===== config.mk =====
export PLATFORM = asap7
export DESIGN_NAME = vga_scan_gen_flat
export DESIGN_NICKNAME = d
export VERILOG_FILES = /design/src/rtl/vga_scan_gen_pkg.sv /design/src/rtl/vga_scan_gen_if.sv /design/src/rtl/vga_scan_gen_scan_counter.sv /design/src/rtl/vga_scan_gen.sv /design/src/flat_wrapper.sv
export SDC_FILE = /design/constraint.sdc
export NUM_CORES = 1
export LEC_CHECK = 0
export BUFFER_PORTS_ARGS = -buffer_cell BUFx3_ASAP7_75t_R
export CORE_MARGIN = 1.2
export CORE_UTILIZATION = 60
export CORNER = TC
export CTS_CLUSTER_SIZE = 12
export DETAILED_ROUTE_END_ITERATION = 8
export PLACE_DENSITY_LB_ADDON = 0.15
export SETUP_SLACK_MARGIN = 40.0
export SYNTH_ARGS = -nofsm -noshare
export SYNTH_HDL_FRONTEND = slang
export SYNTH_SLANG_ARGS = --single-unit
export TNS_END_PERCENT = 1

===== constraint.sdc =====
# times in ps, capacitances in fF
create_clock -name Clk -period 820 [get_ports Clk]
set_clock_uncertainty 5 [all_clocks]
set_input_delay 41 -clock Clk [delete_from_list [all_inputs] [get_ports Clk]]
set_output_delay 41 -clock Clk [all_outputs]
set_load 0.5 [all_outputs]

===== src/rtl/vga_scan_gen_pkg.sv =====
// vga_pkg: 640x480@60 timing constants and coordinate type shared by the scan generator.
package vga_pkg;
  localparam int COORD_W  = 10;
  localparam int H_ACTIVE = 640;
  localparam int H_FP     = 16;
  localparam int H_SYNC   = 96;
  localparam int H_BP     = 48;
  localparam int H_TOTAL  = H_ACTIVE + H_FP + H_SYNC + H_BP;
  localparam int V_ACTIVE = 480;
  localparam int V_FP     = 10;
  localparam int V_SYNC   = 2;
  localparam int V_BP     = 33;
  localparam int V_TOTAL  = V_ACTIVE + V_FP + V_SYNC + V_BP;
  typedef logic [COORD_W-1:0] coord_t;
endpackage


===== src/rtl/vga_scan_gen_if.sv =====
// vga_scan_if: scan outputs (pixel enable, coordinates, syncs) from generator to region/sprite blocks.
interface vga_scan_if;
  import vga_pkg::*;
  logic   pixel_ce;
  coord_t DrawX;
  coord_t DrawY;
  logic   hs;
  logic   vs;
  logic   blank_n;
  logic   frame_start;
  modport master (output pixel_ce, DrawX, DrawY, hs, vs, blank_n, frame_start);
  modport slave  (input  pixel_ce, DrawX, DrawY, hs, vs, blank_n, frame_start);
endinterface


===== src/rtl/vga_scan_gen_scan_counter.sv =====
// scan_counter: 0..MAX wrap counter advancing on en; wrap flags the enabled terminal count.
module scan_counter
  import vga_pkg::*;
#(
  parameter int MAX = 799
) (
  input  logic   clk,
  input  logic   rst_n,
  input  logic   en,
  input  logic   clear,
  output coord_t count,
  output logic   wrap
);
  assign wrap = en && count == coord_t'(MAX);
  always_ff @(posedge clk or negedge rst_n)
    if (!rst_n) count <= '0;
    else if (clear) count <= '0;
    else if (en) count <= wrap ? '0 : count + 1'b1;
endmodule


===== src/rtl/vga_scan_gen.sv =====
// vga_scan_gen: raster scan generator (pixel enable, DrawX/DrawY, hs/vs/blank_n, frame_start).
// Define VGA_SYNC_DELAY_EN to delay hs/vs/blank_n by one pixel for ROM-latency alignment.
module vga_scan_gen
  import vga_pkg::*;
#(
  parameter int CLK_DIV  = 2,
  parameter int H_ACTIVE = vga_pkg::H_ACTIVE,
  parameter int H_FP     = vga_pkg::H_FP,
  parameter int H_SYNC   = vga_pkg::H_SYNC,
  parameter int H_BP     = vga_pkg::H_BP,
  parameter int V_ACTIVE = vga_pkg::V_ACTIVE,
  parameter int V_FP     = vga_pkg::V_FP,
  parameter int V_SYNC   = vga_pkg::V_SYNC,
  parameter int V_BP     = vga_pkg::V_BP
) (
  input  logic       Clk,
  input  logic       Reset_n,
  vga_scan_if.master scan
);
  localparam int     HT     = H_ACTIVE + H_FP + H_SYNC + H_BP;
  localparam int     VT     = V_ACTIVE + V_FP + V_SYNC + V_BP;
  localparam int     DW     = CLK_DIV > 1 ? $clog2(CLK_DIV) : 1;
  localparam coord_t HS_ON  = coord_t'(H_ACTIVE + H_FP);
  localparam coord_t HS_OFF = coord_t'(H_ACTIVE + H_FP + H_SYNC);
  localparam coord_t VS_ON  = coord_t'(V_ACTIVE + V_FP);
  localparam coord_t VS_OFF = coord_t'(V_ACTIVE + V_FP + V_SYNC);
  localparam coord_t HA     = coord_t'(H_ACTIVE);
  localparam coord_t VA     = coord_t'(V_ACTIVE);
  logic [DW-1:0] div, div_nx;
  logic pce, hw, vw, hs_r, vs_r, bn_r, fs_r;
  coord_t hx, vy, nx, ny;
  scan_counter #(.MAX(HT - 1)) u_h (
    .clk(Clk), .rst_n(Reset_n), .en(pce), .clear(1'b0), .count(hx), .wrap(hw)
  );
  scan_counter #(.MAX(VT - 1)) u_v (
    .clk(Clk), .rst_n(Reset_n), .en(hw), .clear(1'b0), .count(vy), .wrap(vw)
  );
  // Syncs are computed from the post-edge coordinates so they move with DrawX/DrawY.
  always_comb begin
    div_nx = div == DW'(CLK_DIV - 1) ? '0 : div + 1'b1;
    nx     = hw ? '0 : pce ? hx + 1'b1 : hx;
    ny     = vw ? '0 : hw ? vy + 1'b1 : vy;
  end
  always_ff @(posedge Clk or negedge Reset_n)
    if (!Reset_n) begin
      div  <= '0;
      pce  <= 1'b0;
      hs_r <= 1'b1;
      vs_r <= 1'b1;
      bn_r <= 1'b1;
      fs_r <= 1'b0;
    end else begin
      div  <= div_nx;
      pce  <= div_nx == DW'(CLK_DIV - 1);
      hs_r <= !(nx >= HS_ON && nx < HS_OFF);
      vs_r <= !(ny >= VS_ON && ny < VS_OFF);
      bn_r <= nx < HA && ny < VA;
      fs_r <= vw;
    end
  assign scan.pixel_ce    = pce;
  assign scan.DrawX       = hx;
  assign scan.DrawY       = vy;
  assign scan.frame_start = fs_r;
`ifdef VGA_SYNC_DELAY_EN
  logic hs_d, vs_d, bn_d;
  always_ff @(posedge Clk or negedge Reset_n)
    if (!Reset_n) {hs_d, vs_d, bn_d} <= 3'b110;
    else if (pce) {hs_d, vs_d, bn_d} <= {hs_r, vs_r, bn_r};
  assign scan.hs      = hs_d;
  assign scan.vs      = vs_d;
  assign scan.blank_n = bn_d;
`else
  assign scan.hs      = hs_r;
  assign scan.vs      = vs_r;
  assign scan.blank_n = bn_r;
`endif
endmodule

===== src/flat_wrapper.sv =====
// flat-port wrapper written by rule: the top's interface ports become plain ports
module vga_scan_gen_flat import vga_pkg::*;
#(
  parameter int CLK_DIV  = 2,
  parameter int H_ACTIVE = vga_pkg::H_ACTIVE,
  parameter int H_FP     = vga_pkg::H_FP,
  parameter int H_SYNC   = vga_pkg::H_SYNC,
  parameter int H_BP     = vga_pkg::H_BP,
  parameter int V_ACTIVE = vga_pkg::V_ACTIVE,
  parameter int V_FP     = vga_pkg::V_FP,
  parameter int V_SYNC   = vga_pkg::V_SYNC,
  parameter int V_BP     = vga_pkg::V_BP
)
  (Clk, Reset_n, scan_pixel_ce, scan_DrawX, scan_DrawY, scan_hs, scan_vs, scan_blank_n, scan_frame_start);
  vga_scan_if scan_i ();
  input  logic Clk;
  input  logic Reset_n;
  output wire logic [$bits(scan_i.pixel_ce)-1:0] scan_pixel_ce;
  output wire logic [$bits(scan_i.DrawX)-1:0] scan_DrawX;
  output wire logic [$bits(scan_i.DrawY)-1:0] scan_DrawY;
  output wire logic [$bits(scan_i.hs)-1:0] scan_hs;
  output wire logic [$bits(scan_i.vs)-1:0] scan_vs;
  output wire logic [$bits(scan_i.blank_n)-1:0] scan_blank_n;
  output wire logic [$bits(scan_i.frame_start)-1:0] scan_frame_start;
  assign scan_pixel_ce = scan_i.pixel_ce;
  assign scan_DrawX = scan_i.DrawX;
  assign scan_DrawY = scan_i.DrawY;
  assign scan_hs = scan_i.hs;
  assign scan_vs = scan_i.vs;
  assign scan_blank_n = scan_i.blank_n;
  assign scan_frame_start = scan_i.frame_start;
  vga_scan_gen #(.CLK_DIV(CLK_DIV), .H_ACTIVE(H_ACTIVE), .H_FP(H_FP), .H_SYNC(H_SYNC), .H_BP(H_BP), .V_ACTIVE(V_ACTIVE), .V_FP(V_FP), .V_SYNC(V_SYNC), .V_BP(V_BP)) u_core (.Clk(Clk), .Reset_n(Reset_n), .scan(scan_i));
endmodule

===== asap7_excerpts/config.mk =====
# Some lines of asap7/config.mk
# The design's config.mk overrides what is set with ?=.
export DONT_USE_CELLS          = *x1p*_ASAP7* *xp*_ASAP7*
export DONT_USE_CELLS          += SDF* ICG*
export MIN_ROUTING_LAYER       ?= M2
export MIN_CLK_ROUTING_LAYER   ?= M4
export MAX_ROUTING_LAYER       ?= M7

===== asap7_excerpts/tech.lef =====
# Some lines of asap7/lef/asap7_tech_1x_201209.lef
LAYER M1
  TYPE ROUTING ;
  DIRECTION VERTICAL ;
  PITCH 0.036 ;
  WIDTH 0.018 ;
END M1
LAYER M2
  TYPE ROUTING ;
  DIRECTION HORIZONTAL ;
  WIDTH 0.018 ;
  PITCH 0.045 0.036 ;
END M2
LAYER M3
  TYPE ROUTING ;
  DIRECTION VERTICAL ;
  PITCH 0.036 ;
  WIDTH 0.018 ;
END M3
LAYER M4
  TYPE ROUTING ;
  DIRECTION HORIZONTAL ;
  PITCH 0.048 ;
  WIDTH 0.024 ;
END M4
LAYER M5
  TYPE ROUTING ;
  DIRECTION VERTICAL ;
  PITCH 0.048 ;
  WIDTH 0.024 ;
END M5
LAYER M6
  TYPE ROUTING ;
  DIRECTION HORIZONTAL ;
  PITCH 0.064 ;
  WIDTH 0.032 ;
END M6
LAYER M7
  TYPE ROUTING ;
  DIRECTION VERTICAL ;
  PITCH 0.064 ;
  WIDTH 0.032 ;
  TYPE ROUTING ;
  DIRECTION VERTICAL ;
END M7
# Some lines of asap7/lef/asap7sc7p5t_28_R_1x_220121a.lef
SITE asap7sc7p5t
  CLASS CORE ;
  SIZE 0.054 BY 0.270 ;
END asap7sc7p5t

===== asap7_excerpts/setRC.tcl =====
# Some lines of asap7/setRC.tcl
# kohm/um and fF/um, for estimates until the routed wires are extracted.
set_layer_rc -layer M2 -resistance 4.62311E-02 -capacitance 1.84542E-01
set_layer_rc -layer M3 -resistance 3.63251E-02 -capacitance 1.53955E-01
set_layer_rc -layer M4 -resistance 2.03083E-02 -capacitance 1.89434E-01
set_layer_rc -layer M5 -resistance 1.93005E-02 -capacitance 1.71593E-01
set_layer_rc -layer M6 -resistance 1.18619E-02 -capacitance 1.76146E-01
set_layer_rc -layer M7 -resistance 1.25311E-02 -capacitance 1.47030E-01
set_wire_rc -signal -resistance 3.23151E-02 -capacitance 1.73323E-01
set_wire_rc -clock -resistance 5.13971E-02 -capacitance 1.44549E-01

===== asap7_excerpts/cells.lib =====
/* An excerpt, not the whole library; the values are those that the flow read. It holds, for a
   selection of cell families, the type with the most total area after synthesis of run 1. Some
   cells of the worst setup path after layout of run 1 are included. Delay tables are given for some
   arcs of that path, cut to the rows and columns near its slews and loads. Where several tables fit
   an arc's edges, the slowest sets its delay; tables that set no delay on this path are left out.
   All files have the units and conditions of the first. Other cells, attributes and tables are
   omitted. */
/* asap7/lib/NLDM/asap7sc7p5t_INVBUF_RVT_TT_nldm_220122.lib.gz */
library (asap7sc7p5t_INVBUF_RVT_TT_nldm_211120) {
  delay_model : table_lookup;
  capacitive_load_unit (1,ff);
  leakage_power_unit : "1pW";
  time_unit : "1ps";
  voltage_unit : "1V";
  nom_temperature : 25;
  nom_voltage : 0.7;
  operating_conditions (PVT_0P7V_25C) {
    process : 1;
    temperature : 25;
    voltage : 0.7;
  }
  cell (INVx1_ASAP7_75t_R) {
    area : 0.04374;
    leakage_power () {
      value : 51.1588;
    }
    pin (Y) {
      direction : output;
      function : "!A";
      max_capacitance : 46.08;
    }
    pin (A) {
      direction : input;
      capacitance : 0.619928;
    }
  }
}
/* asap7/lib/NLDM/asap7sc7p5t_SEQ_RVT_TT_nldm_220123.lib */
library (asap7sc7p5t_SEQ_RVT_TT_nldm_220123) {
  lu_table_template (delay_template_7x7) {
    variable_1 : input_net_transition;
    variable_2 : total_output_net_capacitance;
  }
  cell (DFFASRHQNx1_ASAP7_75t_R) {
    area : 0.37908;
    leakage_power () {
      value : 288.555;
    }
    pin (QN) {
      direction : output;
      function : "IQN";
      max_capacitance : 46.08;
      timing () {
        related_pin : "CLK";
        timing_sense : non_unate;
        timing_type : rising_edge;
        cell_fall (delay_template_7x7) {
          index_1 ("40, 80, 160");
          index_2 ("2.88, 5.76");
          values ( \
            "77.9739, 91.4094", \
            "86.1947, 99.6339", \
            "97.4044, 110.844" \
          );
        }
      }
    }
    pin (CLK) {
      direction : input;
      capacitance : 0.462899;
    }
    pin (D) {
      direction : input;
      capacitance : 0.561679;
    }
    pin (RESETN) {
      direction : input;
      capacitance : 0.73979;
    }
    pin (SETN) {
      direction : input;
      capacitance : 1.07945;
    }
    ff (IQN,IQNN) {
      clear : "!SETN";
      clocked_on : "CLK";
      next_state : "!D";
      preset : "!RESETN";
    }
  }
}
/* asap7/lib/NLDM/asap7sc7p5t_SIMPLE_RVT_TT_nldm_211120.lib.gz */
library (asap7sc7p5t_SIMPLE_RVT_TT_nldm_211120) {
  lu_table_template (delay_template_7x7_x1) {
    variable_1 : input_net_transition;
    variable_2 : total_output_net_capacitance;
  }
  cell (NAND3x2_ASAP7_75t_R) {
    area : 0.2916;
    pin (Y) {
      direction : output;
      function : "(!A) + (!B) + (!C)";
      max_capacitance : 92.16;
      timing () {
        related_pin : "B";
        timing_sense : negative_unate;
        timing_type : combinational;
        cell_rise (delay_template_7x7_x1) {
          index_1 ("10, 20");
          index_2 ("1.44, 2.88");
          values ( \
            "14.2226, 17.2823", \
            "17.7702, 20.8976" \
          );
        }
      }
    }
    pin (A) {
      direction : input;
      capacitance : 2.64384;
    }
    pin (B) {
      direction : input;
      capacitance : 2.58437;
    }
    pin (C) {
      direction : input;
      capacitance : 2.38467;
    }
  }
  cell (NOR2x1_ASAP7_75t_R) {
    area : 0.08748;
    pin (Y) {
      direction : output;
      function : "(!A * !B)";
      max_capacitance : 46.08;
      timing () {
        related_pin : "B";
        timing_sense : negative_unate;
        timing_type : combinational;
        cell_rise (delay_template_7x7_x1) {
          index_1 ("40, 80, 160");
          index_2 ("1.44, 2.88");
          values ( \
            "20.4139, 27.8606", \
            "26.358, 36.3008", \
            "33.8815, 47.4124" \
          );
        }
      }
    }
    pin (A) {
      direction : input;
      capacitance : 1.00136;
    }
    pin (B) {
      direction : input;
      capacitance : 1.01718;
    }
  }
  cell (OR5x1_ASAP7_75t_R) {
    area : 0.11664;
    pin (Y) {
      direction : output;
      function : "(A) + (B) + (C) + (D) + (E)";
      max_capacitance : 46.08;
      timing () {
        related_pin : "D";
        timing_sense : positive_unate;
        timing_type : combinational;
        cell_fall (delay_template_7x7_x1) {
          index_1 ("40, 80");
          index_2 ("0.72, 1.44, 2.88");
          values ( \
            "51.3961, 55.9351, 63.1926", \
            "56.8545, 61.5112, 68.937" \
          );
        }
      }
      timing () {
        related_pin : "E";
        timing_sense : positive_unate;
        timing_type : combinational;
        cell_fall (delay_template_7x7_x1) {
          index_1 ("20, 40, 80");
          index_2 ("2.88, 5.76, 11.52, 23.04");
          values ( \
            "60.2208, 72.0801, 92.6114, 130.787", \
            "63.4548, 75.3126, 95.836, 134.026", \
            "68.4875, 80.4544, 101.062, 139.182" \
          );
        }
      }
    }
    pin (A) {
      direction : input;
      capacitance : 0.516661;
    }
    pin (B) {
      direction : input;
      capacitance : 0.469667;
    }
    pin (C) {
      direction : input;
      capacitance : 0.468006;
    }
    pin (D) {
      direction : input;
      capacitance : 0.468636;
    }
    pin (E) {
      direction : input;
      capacitance : 0.505944;
    }
  }
  cell (XNOR2x2_ASAP7_75t_R) {
    area : 0.16038;
    leakage_power () {
      value : 236.537;
    }
    pin (Y) {
      direction : output;
      function : "(A * B) + (!A * !B)";
      max_capacitance : 92.16;
      timing () {
        related_pin : "B";
        timing_sense : negative_unate;
        timing_type : combinational;
        when : "!A";
        cell_fall (delay_template_7x7_x1) {
          index_1 ("40, 80, 160");
          index_2 ("1.44, 2.88, 5.76");
          values ( \
            "42.1618, 45.8018, 51.7357", \
            "47.7911, 51.4048, 57.3205", \
            "55.7011, 59.3283, 65.2642" \
          );
        }
      }
    }
    pin (A) {
      direction : input;
      capacitance : 0.972655;
    }
    pin (B) {
      direction : input;
      capacitance : 0.940348;
    }
  }
}

# Yosys cells after proc, flatten, opt, wreduce, memory -nomap -nowiden
# Index checks and enable logic that the tools add are counted.
totals:
  out_inout_bits: 25
  in_bits: 2
  reg_bits: 25
  elab_cells: 32
classes:
  n_eq_ne: 2
  reduce_logical: 7
  addsub: 3
  magnitude_cmp: 6
  muxes: 7
op_table:
  columns: ["operator", "count"]
  rows:
  - ["$mux 10", 6]
  - ["$add 10x1->10 const B", 2]
  - ["$eq 10x10->1 const B", 2]
  - ["$lt 10x10->1 const B", 2]
  - ["$lt 10x9->1 const B", 2]
  - ["$ge 10x10->1 const B", 1]
  - ["$ge 10x9->1 const B", 1]
  - ["$logic_and 1x1->1", 5]
  - ["$logic_not 1->1", 2]
  - ["$add 1x1->1 const B", 1]
  - ["$mux 1", 1]

# Logic depth before layout (Yosys ltp)
# Gate-level depths: netlist of run 1.
depth:
  word_depth: 7
  mapped_depth: 6
  depth_no_buf: 5

# Hierarchy
# Synthesis of run 1 repeated with hierarchy kept, for this count alone.
hier_totals:
  cells_unflattened: 170
  hier_area_um2: 22.730
by_module_without_submodules:
  columns: ["mod", "instances", "cells_per_inst", "area_per_inst_um2", "seq_area_each_um2"]
  rows:
  - ["scan_counter at u_core.u_v", 1, 65, 8.427, 3.791]
  - ["scan_counter at u_core.u_h", 1, 58, 8.369, 3.791]
  - ["vga_scan_gen", 1, 47, 5.934, 1.895]

# Worst setup path after synthesis of run 1
# No wires, ideal clock.
synth_path:
  path_type: "register -> register"
  start: "register u_core.u_h.count[4]"
  end: "register u_core.vs_r (netlist: u_core.scan.vs)"
  t_required_ps: 788.2
  arrival_ps: 286.6
  path_stages_with_launch: 7
  path_slack_ps: 501.6
  setup_ps: 26.8
  period_less_slack_ps: 318.4
  path_buffers: 1
  path_cell_list: "DFFASRHQNx1 > OR5x1 > OR5x1 > BUFx6f > OR3x1 > AND2x4 > NAND3x2"
synth_via:
  elab_chain_len: 7
  elab_cells_between_ends: 9
  classes_between: "order compare (2); eq/ne (1); mux (2); reduce/logical (4)"
synth_rtl:
  columns: ["item", "line", "source"]
  rows:
  - ["from (decl)", "vga_scan_gen_scan_counter.sv:11", "output coord_t count,"]
  - ["from (signal assigned)", "vga_scan_gen_scan_counter.sv:18", "else if (en) count <= wrap ? '0 : count + 1'b1;"]
  - ["$eq 10x10->1 (*)", "vga_scan_gen_scan_counter.sv:14", "assign wrap = en && count == coord_t'(MAX);"]
  - ["$logic_and 1x1->1 (*)", "vga_scan_gen_scan_counter.sv:14", null]
  - ["$mux 10 / $logic_and 1x1->1 (equally long branches)", "vga_scan_gen.sv:42, vga_scan_gen_scan_counter.sv:14", null]
  - ["$mux 10 (*)", "vga_scan_gen.sv:42", "ny = vw ? '0 : hw ? vy + 1'b1 : vy;"]
  - ["$ge 10x9->1 / $lt 10x9->1 (equally long branches)", "vga_scan_gen.sv:56", "vs_r <= !(ny >= VS_ON && ny < VS_OFF);"]
  - ["$logic_and 1x1->1 (*)", "vga_scan_gen.sv:56", null]
  - ["$logic_not 1->1 (*)", "vga_scan_gen.sv:56", null]
  - ["to (signal assigned)", "vga_scan_gen.sv:56", null]
  - ["to (decl)", "vga_scan_gen.sv:30", "logic pce, hw, vw, hs_r, vs_r, bn_r, fs_r;"]
# Mark *: on every way between the ends. The rest lies on a longest branch, timed or not.
# A chain may end at the register's enable or synchronous reset.

# Worst setup path after layout of run 1
# Same ends and word-level chain as after synthesis.

# Use of the excerpt's cells after synthesis of run 1
synth_cells_by_type:
  columns: ["cell", "count", "area_um2"]
  rows:
  - ["DFFASRHQNx1", 25, 9.477]
  - ["XNOR2x2", 8, 1.283]
  - ["INVx1", 27, 1.181]
  - ["OR5x1", 7, 0.816]
  - ["NOR2x1", 5, 0.437]
  - ["NAND3x2", 1, 0.292]
  - ["other types (24)", 59, 6.036]
  - ["total", 132, 19.523]

# Worst setup path after layout of run 1, arc by arc
# Loads are pin plus wire capacitance. Wire resistance can move a delay away from a plain table lookup.
layout_launch:
  path_type: "register -> register"
  launch_clk_at_ps: 50.7
layout_path_arcs:
  columns: ["cell", "pins", "edge_in_out", "input_wire_delay_ps", "input_slew_ps", "output_load_fF", "arc_delay_ps", "t_out_ps"]
  rows:
  - ["DFFASRHQNx1", "CLK to QN", "rise to fall", 0.0, 43.1, 4.25, 84.9, 135.5]
  - ["OR5x1", "D to Y", "fall to fall", 0.2, 49.0, 1.78, 58.9, 194.6]
  - ["OR5x1", "E to Y", "fall to fall", 0.1, 24.5, 11.09, 90.8, 285.5]
  - ["NOR2x1", "B to Y", "fall to rise", 2.2, 90.6, 2.38, 34.0, 321.7]
  - ["XNOR2x2", "B to Y", "rise to fall", 0.1, 43.4, 3.41, 47.1, 369.0]
  - ["NAND3x2", "B to Y", "fall to rise", 0.6, 19.9, 0.62, 15.9, 385.5]
layout_path_end:
  arrival_ps: 385.6
  t_required_ps: 848.0
  path_slack_ps: 462.5

==> run summary, run 1 <==
status = finished, final reports clean
Cell Chain, Critical Path = OR5x1 -> OR5x1 -> NOR2x1 -> XNOR2x2 -> NAND3x2
CP required = 848 ps
Yosys reg bits = 25
Pwr per Cell Area = 1805 nW/um^2
main flop type after synthesis = DFFASRHQNx1
final net count = 188
port buffer count = 26
wire per inst = 1.556 um
total gr overflow = 0
M4 WL post-DR = 37 um
Layout Cells excl Fill = 225
TritonRoute pass-1 iters = 2
Inst Count DP = 219
Ant. Diodes = 0
Fin Setup TNS = 0 ps
crit-path max FO = 13
largest net degree at the start of global routing = 26
ANT nets after route = 0
Max-slew headroom = 66.90%
FF-to-FF Start = u_core.u_h.count[4]
max layer used = M5
DIE WIDTH = 8.104 um
post-CTS setup buffer count = 0
CP Capture Type = flop
Die Span Y = 8.104 um
CTS resizes = 0
DR WL M3 = 176 um
Mean Syn Cell Area = 0.1479 sq um
root buf cell = BUFx2
clock sinks = 25
Post-Syn Area = 19.52 sq um
fmax = 2797 MHz
Core ar. = 30.33 sq um
R2R depth = 5
crit path launch type = flop
Worst-Skew Late Latency = 51 ps
share of cells above drive strength 1 = 30.81%
r2r endpoint = u_core.scan.vs
Final Critical Period = 357.5 ps
final setup violation count = 0
CTS buffer count = 3
Max Root-Sink Buffers = 2
# IOs = 27
R2R setup slack = 462 ps
RSZ-0062 raised after global routing = false
Seq/Total Area, Yosys = 48.54%
final WL = 350 um
Netlist cell types = 30
Leak = 20.76 nW
Layout area overhead = 24.34%
final hold vios = 0
Post-synth ARST share = 100.0%
Layout fillers = 161
VDD IR-drop max = 0.001436 V
number of hold buffers added after cts = 1
cells after synthesis = 132
YS warnings = 1
# rows = 20
Placer Congestion = 0.4944
# Max-Cap Violations = 0
period utilization = 43.60%
die area = 65.67 sq um
crit-path leading delay family = simple AND/OR/NAND/NOR gates
Worst-Margin Slew = 105.9 ps
crit-path max cell delay = 91 ps
commonest non-fill, non-tap cell in the layout = INVx1
dpl hpwl = 271.7 um
Initial Utilization = 64.38%
DR vias = 1401
Slowest-stage cell, CP = OR5x1
WL M2 = 120 um
drt drc = 0
crit path DAT = 386 ps
Setup CP Type = flop to flop
Critical path buffers and inverters = 0
Max Slew Vio Count = 0
fin util = 80.05%
Starting DRT DRC Count = 22
Vias/cell = 6.227
CP dominant cell by count = OR5x1
first-pass GRT wire length = 600 um
commonest non-fill, non-tap cells in the layout = INVx1, BUFx3, DFFASRHQNx1, TIEHIx1, OR3x1
Min-Delay Path Class = primary input to async pin
GR Util All Layers = 6.810%
H-tree Lvls = 1
Reg clk slew, reported paths = 43 ps
number of global-route vias before repair = 1298
TritonCTS clock tree = built
## final cells by class
cell class	instances	area, sq um	area share [%]
Multi-Input combinational cell	76	8.515	35.08
Inverter	27	1.181	4.865
Tie cell	25	1.094	4.505
Tap cell	40	1.166	4.805
Timing Repair Buffer	28	2.420	9.970
Sequential cell	25	9.477	39.04
Clock buffer	4	0.4228	1.742
## cells in the mapped netlist, drive strengths merged (2+ instances only)
cell       number  area share (%)
AND4            3             1.6
DFFASRHQN      25              49
OR2             6             2.7
BUF             3             1.6
OR5             7             4.2
OR4             5             2.6
OA21            2             1.0
NAND2           4             1.8
OAI21           3             1.8
AO21            6             2.8
AND2            5             2.5
AND3            2            0.90
XNOR2           9             7.5
AOI21           3             1.8
OR3             9             4.0
NOR2            5             2.2
INV            27             6.0
## worst max path at each step
stage | startpoint | end | slack (ps) | cells after the start
4_1_cts | u_core.u_h.count[4] | u_core.scan.vs | 466 | 5
5_1_grt | u_core.u_h.count[4] | u_core.scan.vs | 455 | 5
3_3_place_gp | u_core.u_h.count[4] | u_core.scan.vs | 477 | 5
2_1_floorplan | u_core.u_h.count[4] | u_core.scan.vs | 502 | 6
6_report | u_core.u_h.count[4] | u_core.scan.vs | 462 | 5
3_5_place_dp | u_core.u_h.count[4] | u_core.scan.vs | 470 | 5
## tightest hold or removal path, stage by stage
cell and delay, ps:
BUFx2 13, BUFx2 16, BUFx3 41
## sequential cells by signal, indices dropped and copies added, names as in the netlist
name	flops
u_core.u_v.count	10
u_core.scan.blank_n	1
u_core.scan.frame_start	1
u_core.scan.vs	1
u_core.scan.hs	1
u_core.scan.pixel_ce	1
u_core.u_h.count	10
## logic make-up after synthesis
| kind of cell | after synthesis | share of synthesized area [%] |
|---|---|---|
| xor+xnor | 10 | 8.290 |
| buf+inv | 30 | 7.618 |
| simple gates | 48 | 24.87 |
| other cells | 1 | 0.2240 |
| flops | 25 | 48.54 |
| compound gates | 18 | 10.46 |
## per-stage QoR
step	worst slack [ps]	hold WS (ps)	area (sq um)	power, mW
detailed placement	469.7	47.12	23.71	0.02446
global route	455.2	15.77	24.28	0.04469
floorplan	501.6	9.332	20.57	0.02366
finish	462.5	15.14	24.28	0.04381
global placement	476.8	46.62	23.71	0.02446
CTS	466.0	0.3501	24.20	0.04357
## layer usage
layer,vias up,track usage (%)
M7,-,0
M6,0,0
M5,0,2.330
M4,21,2.522
M3,97,13.68
M2,766,14.85
M1,517,-
## power breakdown
part / internal (mW) / leakage [nW] / switching [mW]
combinational: 0.000220 / 16.3 / 0.00156
sequential: 0.0220 / 3.93 / 0
clock: 0.00891 / 0.512 / 0.0111
total: 0.0311 / 20.8 / 0.0127
Note: power is estimated with default switching activity, not from simulation.
==> inputs of run 2 (changes only) <==
Settings changed: ABC_AREA set to 1, CORE_UTILIZATION 60 to 57.
Clock period 820 ps to 340 ps, I/O delays scaled along.
==> run 2 against run 1 <==
Final cell count grew 16%. Largest cell class is now multi-input combinational cells. First-iteration DRC count shrank 32%. Fmax grew 23%. Largest power group unchanged.
==> run summary, run 2 <==
crit path DAT = 322 ps
dpl hpwl = 293.8 um
ANT nets after route = 0
Setup CP Type = flop to flop
crit-path max FO = 7
Final Power = 0.09467 mW
WL M2 = 147 um
top cells by area, synth = DFFASRHQNx1, XOR2x2, NOR2x1
dpl ws = 48.11 ps
Core ar. = 37.21 sq um
Max-slew headroom = 64.19%
Yosys reg bits = 25
Worst-Skew Late Latency = 50 ps
top-area cell type share of the netlist area = 41.19%
Initial Utilization = 61.83%
biggest regs = u_core.u_h.count: 10 flops, u_core.u_v.count: 10 flops
cells after synthesis = 159
final WL = 366 um
Final Critical Period = 291.0 ps
largest net degree at the start of global routing = 26
commonest non-fill, non-tap cells in the layout = BUFx3, INVx1, DFFASRHQNx1, TIEHIx1, NOR2x1
M4 WL post-DR = 21 um
final hold vios = 0
number of global-route vias before repair = 1431
RSZ-0062 raised after global routing = false
Vias/cell = 5.654
Worst-Margin Slew = 114.6 ps
Mean Syn Cell Area = 0.1447 sq um
critical path startpoint = u_core.u_h.count[2]
Seq/Total Area, Yosys = 41.19%
R2R depth = 8
critical path depth = 8
crit-path leading delay family = simple AND/OR/NAND/NOR gates
Ant. Diodes = 0
CP required = 371 ps
r2r endpoint = u_core.scan.hs
post-synth top area cell = DFFASRHQNx1
final worst setup slack = 49.00 ps
drt drc = 0
# rows = 22
port buffer count = 26
Critical path buffers and inverters = 0
clock sinks = 25
most instantiated cells after synthesis = INVx1, DFFASRHQNx1, NOR2x1
# Max-Cap Violations = 0
Post-Syn Area = 23.01 sq um
Reg clk slew, reported paths = 41 ps
Starting DRT DRC Count = 15
Layout area overhead = 22.18%
final instance area = 28.11 sq um
status = finished, final reports clean
TritonRoute pass-1 iters = 2
fmax = 3436 MHz
Leak = 24.17 nW
main flop type after synthesis = DFFASRHQNx1
Max Slew Vio Count = 0
Fin Setup TNS = 0 ps
total gr overflow = 0
Die Span Y = 8.753 um
Placer Congestion = 0.5006
CP Capture Point = u_core.scan.hs
DP Area = 27.53 sq um
Pwr per Cell Area = 3368 nW/um^2
Post-synth ARST share = 100.0%
die area = 76.62 sq um
CP Capture Type = flop
Netlist cell types = 27
root buf cell = BUFx2
share of cells above drive strength 1 = 33.33%
first-pass GRT wire length = 637 um
final setup violation count = 0
Min-Delay Path Class = primary input to async pin
FF-to-FF Start = u_core.u_h.count[2]
wire per inst = 1.408 um
Max Root-Sink Buffers = 2
DR vias = 1470
crit-path max cell delay = 86 ps
DIE WIDTH = 8.753 um
DR WL M3 = 182 um
TritonCTS clock tree = built
Slowest-stage cell, CP = DFFASRHQNx1
R2R setup slack = 49 ps
GR Util All Layers = 6.231%
YS warnings = 1
count leader, synth = INVx1
period utilization = 85.59%
commonest non-fill, non-tap cell in the layout = BUFx3
VDD IR-drop max = 0.001706 V
final net count = 219
H-tree Lvls = 1
crit path launch type = flop
CTS buffer count = 3
# IOs = 27
Cell Chain, Critical Path = NOR2x2 -> NAND2x2 -> NOR2x2 -> NAND2x1 -> XOR2x2 -> NAND3x1 -> NOR2x1 -> NAND2x1
## run 2: layer usage
| metal | vias to the layer above | GRT usage, % | part of all wire, % |
|---|---|---|---|
| M6 | 0 | 0 | 0 |
| M7 | - | 0 | 0 |
| M5 | 0 | 2.438 | 4.1 |
| M1 | 580 | - | - |
| M3 | 68 | 13.02 | 50 |
| M2 | 805 | 13.26 | 40 |
| M4 | 17 | 1.597 | 5.7 |
## run 2: what timing repair did
action / CTS / global route
setup buffers: 0 / 1
hold endpoints to repair: 25 / 0
hold buffers: 2 / 0
endpoints found under the setup margin: 0 / 2
resized for setup: 0 / 1
## run 2: worst min-delay path by stage
| stage | startpoint | end | depth (start not counted) |
|---|---|---|---|
| floorplan | Reset_n | u_core.scan.blank_n | 0 |
| global placement | Reset_n | u_core.u_v.count[8] | 1 |
| detailed placement | Reset_n | u_core.u_v.count[8] | 1 |
| CTS | Reset_n | u_core.u_v.count[8] | 3 |
| global route | Reset_n | u_core.u_v.count[8] | 3 |
| finish | Reset_n | u_core.u_v.count[5] | 3 |
## run 2: where the power goes
group / internal, mW / total [mW] / switching [mW]
logic: 0.000523 / 0.00430 / 0.00376
registers: 0.0530 / 0.0530 / 0
clock network: 0.0121 / 0.0373 / 0.0253
## run 2: cells by family after synthesis
family	share of synthesized area [%]
XOR/XNOR	8.365
flip-flops	41.19
AND/OR/NAND/NOR	31.94
AO/OA/AOI/OAI	11.85
buffers and inverters	6.464
other	0.1901
## run 2: per-stage QoR
step / instances / utilization (%) / hold slack, ps
after floorplan: 183 / - / -14.67
after global placement: 253 / 73.98 / 23.51
after detailed placement: 253 / 73.98 / 23.50
after CTS: 259 / 75.16 / 2.943
after global routing: 260 / 75.55 / 2.493
final: 260 / 75.55 / 2.510
## run 2: worst reg2reg max path: stages, from the launching register on
cell         delay [ps]
DFFASRHQNx1          86
NOR2x2               25
NAND2x2              31
NOR2x2               30
NAND2x1              18
XOR2x2               35
NAND3x1              20
NOR2x1               14
NAND2x1              14
## run 2: final cells by class
class                           instances  area [sq um]
Clock buffer                            4        0.2916
Fill cell                             201         9.098
Inverter                               27         1.225
Multi-Input combinational cell        104         12.06
Sequential cell                        25         9.477
Tap cell                               44         1.283
Tie cell                               25         1.094
Timing Repair Buffer                   31         2.683
==> inputs of run 3 (changes only) <==
Settings changed: CORE_ASPECT_RATIO set to 0.5.
==> run 3 against run 2 <==
Fmax increased by 1.2%. Utilization shrank 1.8 points. Clock-buffer cell count unchanged. Critical path depth stayed put. Power rose by 13%. Combinational power rose by 4%. Worst setup slack improved by 3.4 ps. Clock power grew 32%. Worst hold slack improved by 9.3 ps. Register-to-register slack improved by 3 ps. Cell area grew 1.0%. Sequential cell count unchanged. Highest routed layer unchanged.
==> run summary, run 3 (synthesis results as in run 2) <==
dpl ws = 44.73 ps
VDD IR-drop max = 0.001726 V
crit path DAT = 321 ps
CP required = 373 ps
Pwr per Cell Area = 3755 nW/um^2
total gr overflow = 0
R2R depth = 8
Fin Setup TNS = 0 ps
Max-slew headroom = 64.18%
R2R setup slack = 52 ps
Reg clk slew, reported paths = 46 ps
# Max-Cap Violations = 0
Starting DRT DRC Count = 20
largest net degree at the start of global routing = 26
TritonRoute pass-1 iters = 2
FF-to-FF Start = u_core.u_v.count[1]
dpl hpwl = 288.2 um
Core ar. = 38.49 sq um
ANT nets after route = 0
share of cells above drive strength 1 = 35.14%
Final Critical Period = 287.6 ps
first-pass GRT wire length = 617 um
final hold vios = 0
Layout Cells excl Fill = 254
period utilization = 84.60%
commonest non-fill, non-tap cells in the layout = BUFx3, INVx1, DFFASRHQNx1, TIEHIx1, NOR2x1
Worst-Margin Slew = 114.6 ps
final worst setup slack = 52.36 ps
Max Root-Sink Buffers = 2
Max Slew Vio Count = 0
final WL = 370 um
crit path launch type = flop
biggest regs = u_core.u_h.count: 10 flops, u_core.u_v.count: 10 flops
Min-Delay Path Class = primary input to async pin
final setup violation count = 0
Vias/cell = 5.933
CTS buffer count = 3
clock sinks = 25
fmax = 3477 MHz
TritonCTS clock tree = built
Layout area overhead = 23.45%
GR Util All Layers = 6.113%
drt drc = 0
Die Span Y = 6.892 um
number of global-route vias before repair = 1381
Ant. Diodes = 0
status = finished, final reports clean
CP Capture Type = flop
critical path startpoint = u_core.u_v.count[1]
Setup CP Type = flop to flop
port buffer count = 26
Leak = 25.52 nW
fin util = 73.79%
# IOs = 27
commonest non-fill, non-tap cell in the layout = BUFx3
wire per inst = 1.457 um
die area = 78.46 sq um
H-tree Lvls = 1
Initial Utilization = 59.77%
Worst-Skew Late Latency = 53 ps
RSZ-0062 raised after global routing = true
DR vias = 1507
DIE WIDTH = 11.38 um
r2r endpoint = u_core.scan.blank_n
CP Capture Point = u_core.scan.blank_n
final net count = 225
# rows = 16
Placer Congestion = 0.5411
crit-path max FO = 6
Final Power = 0.1067 mW
Inst Count DP = 242
root buf cell = BUFx2
run 3: cell count changes in the layout (fill, tap and decap cells not counted), sizes merged:
cell / previous run / this run
BUF: 35 / 41
run 3: through the flow:
step,hold WS [ps],cell area [sq um]
after detailed placement,22.67,27.26
after CTS,13.70,27.96
after floorplan,-14.67,24.06
final,11.85,28.40
after global routing,15.41,28.40
after global placement,22.50,27.26
run 3: layer usage:
metal  routed length, um  GRT usage (%)  vias to the layer above
M6                     0              0                        0
M4                    35          2.518                       19
M5                    16          2.133                        0
M7                     0              0                        -
M2                   137          13.08                      817
M3                   180          12.16                       78
M1                     -              -                      593
run 3: worst min-delay path by stage:
stage	end	startpoint	cells past startpoint	slack, ps
3_3_place_gp	u_core.u_h.count[6]	Reset_n	1	22
3_5_place_dp	u_core.u_h.count[5]	Reset_n	1	23
6_report	u_core.u_h.count[7]	Reset_n	4	12
4_1_cts	u_core.u_h.count[5]	Reset_n	4	14
2_1_floorplan	u_core.scan.blank_n	Reset_n	0	-15
5_1_grt	u_core.u_h.count[6]	Reset_n	4	15
run 3: final cells by class:
cell class / count / area, sq um
tie: 25 / 1.094
timing repair buffer: 37 / 3.193
sequential: 25 / 9.477
multi-input combinational: 104 / 12.06
tap: 32 / 0.9331
fill: 223 / 10.09
inverter: 27 / 1.225
clock buffer: 4 / 0.4228
run 3: what timing repair did:
action | 4_1_cts | 5_1_grt
pin swaps | 0 | 1
setup buffers | 0 | 5
setup endpoints to repair | 2 | 2
hold buffers | 3 | 0
hold endpoints to repair | 25 | 0
gates resized for setup | 1 | 0
run 3: critical path, cell delays in order, from the launching register on:
cell	delay (ps)
DFFASRHQNx1	90
NOR2x2	32
NAND2x1	28
NOR2x1	25
AND2x2	26
AOI21x1	10
AOI21x1	27
OAI21x1	18
AOI21x1	13
run 3: where the power goes:
group	switching (mW)	internal, mW
clock network	0.0277	0.0215
logic	0.00377	0.000668
registers	0	0.0530
total	0.0315	0.0752
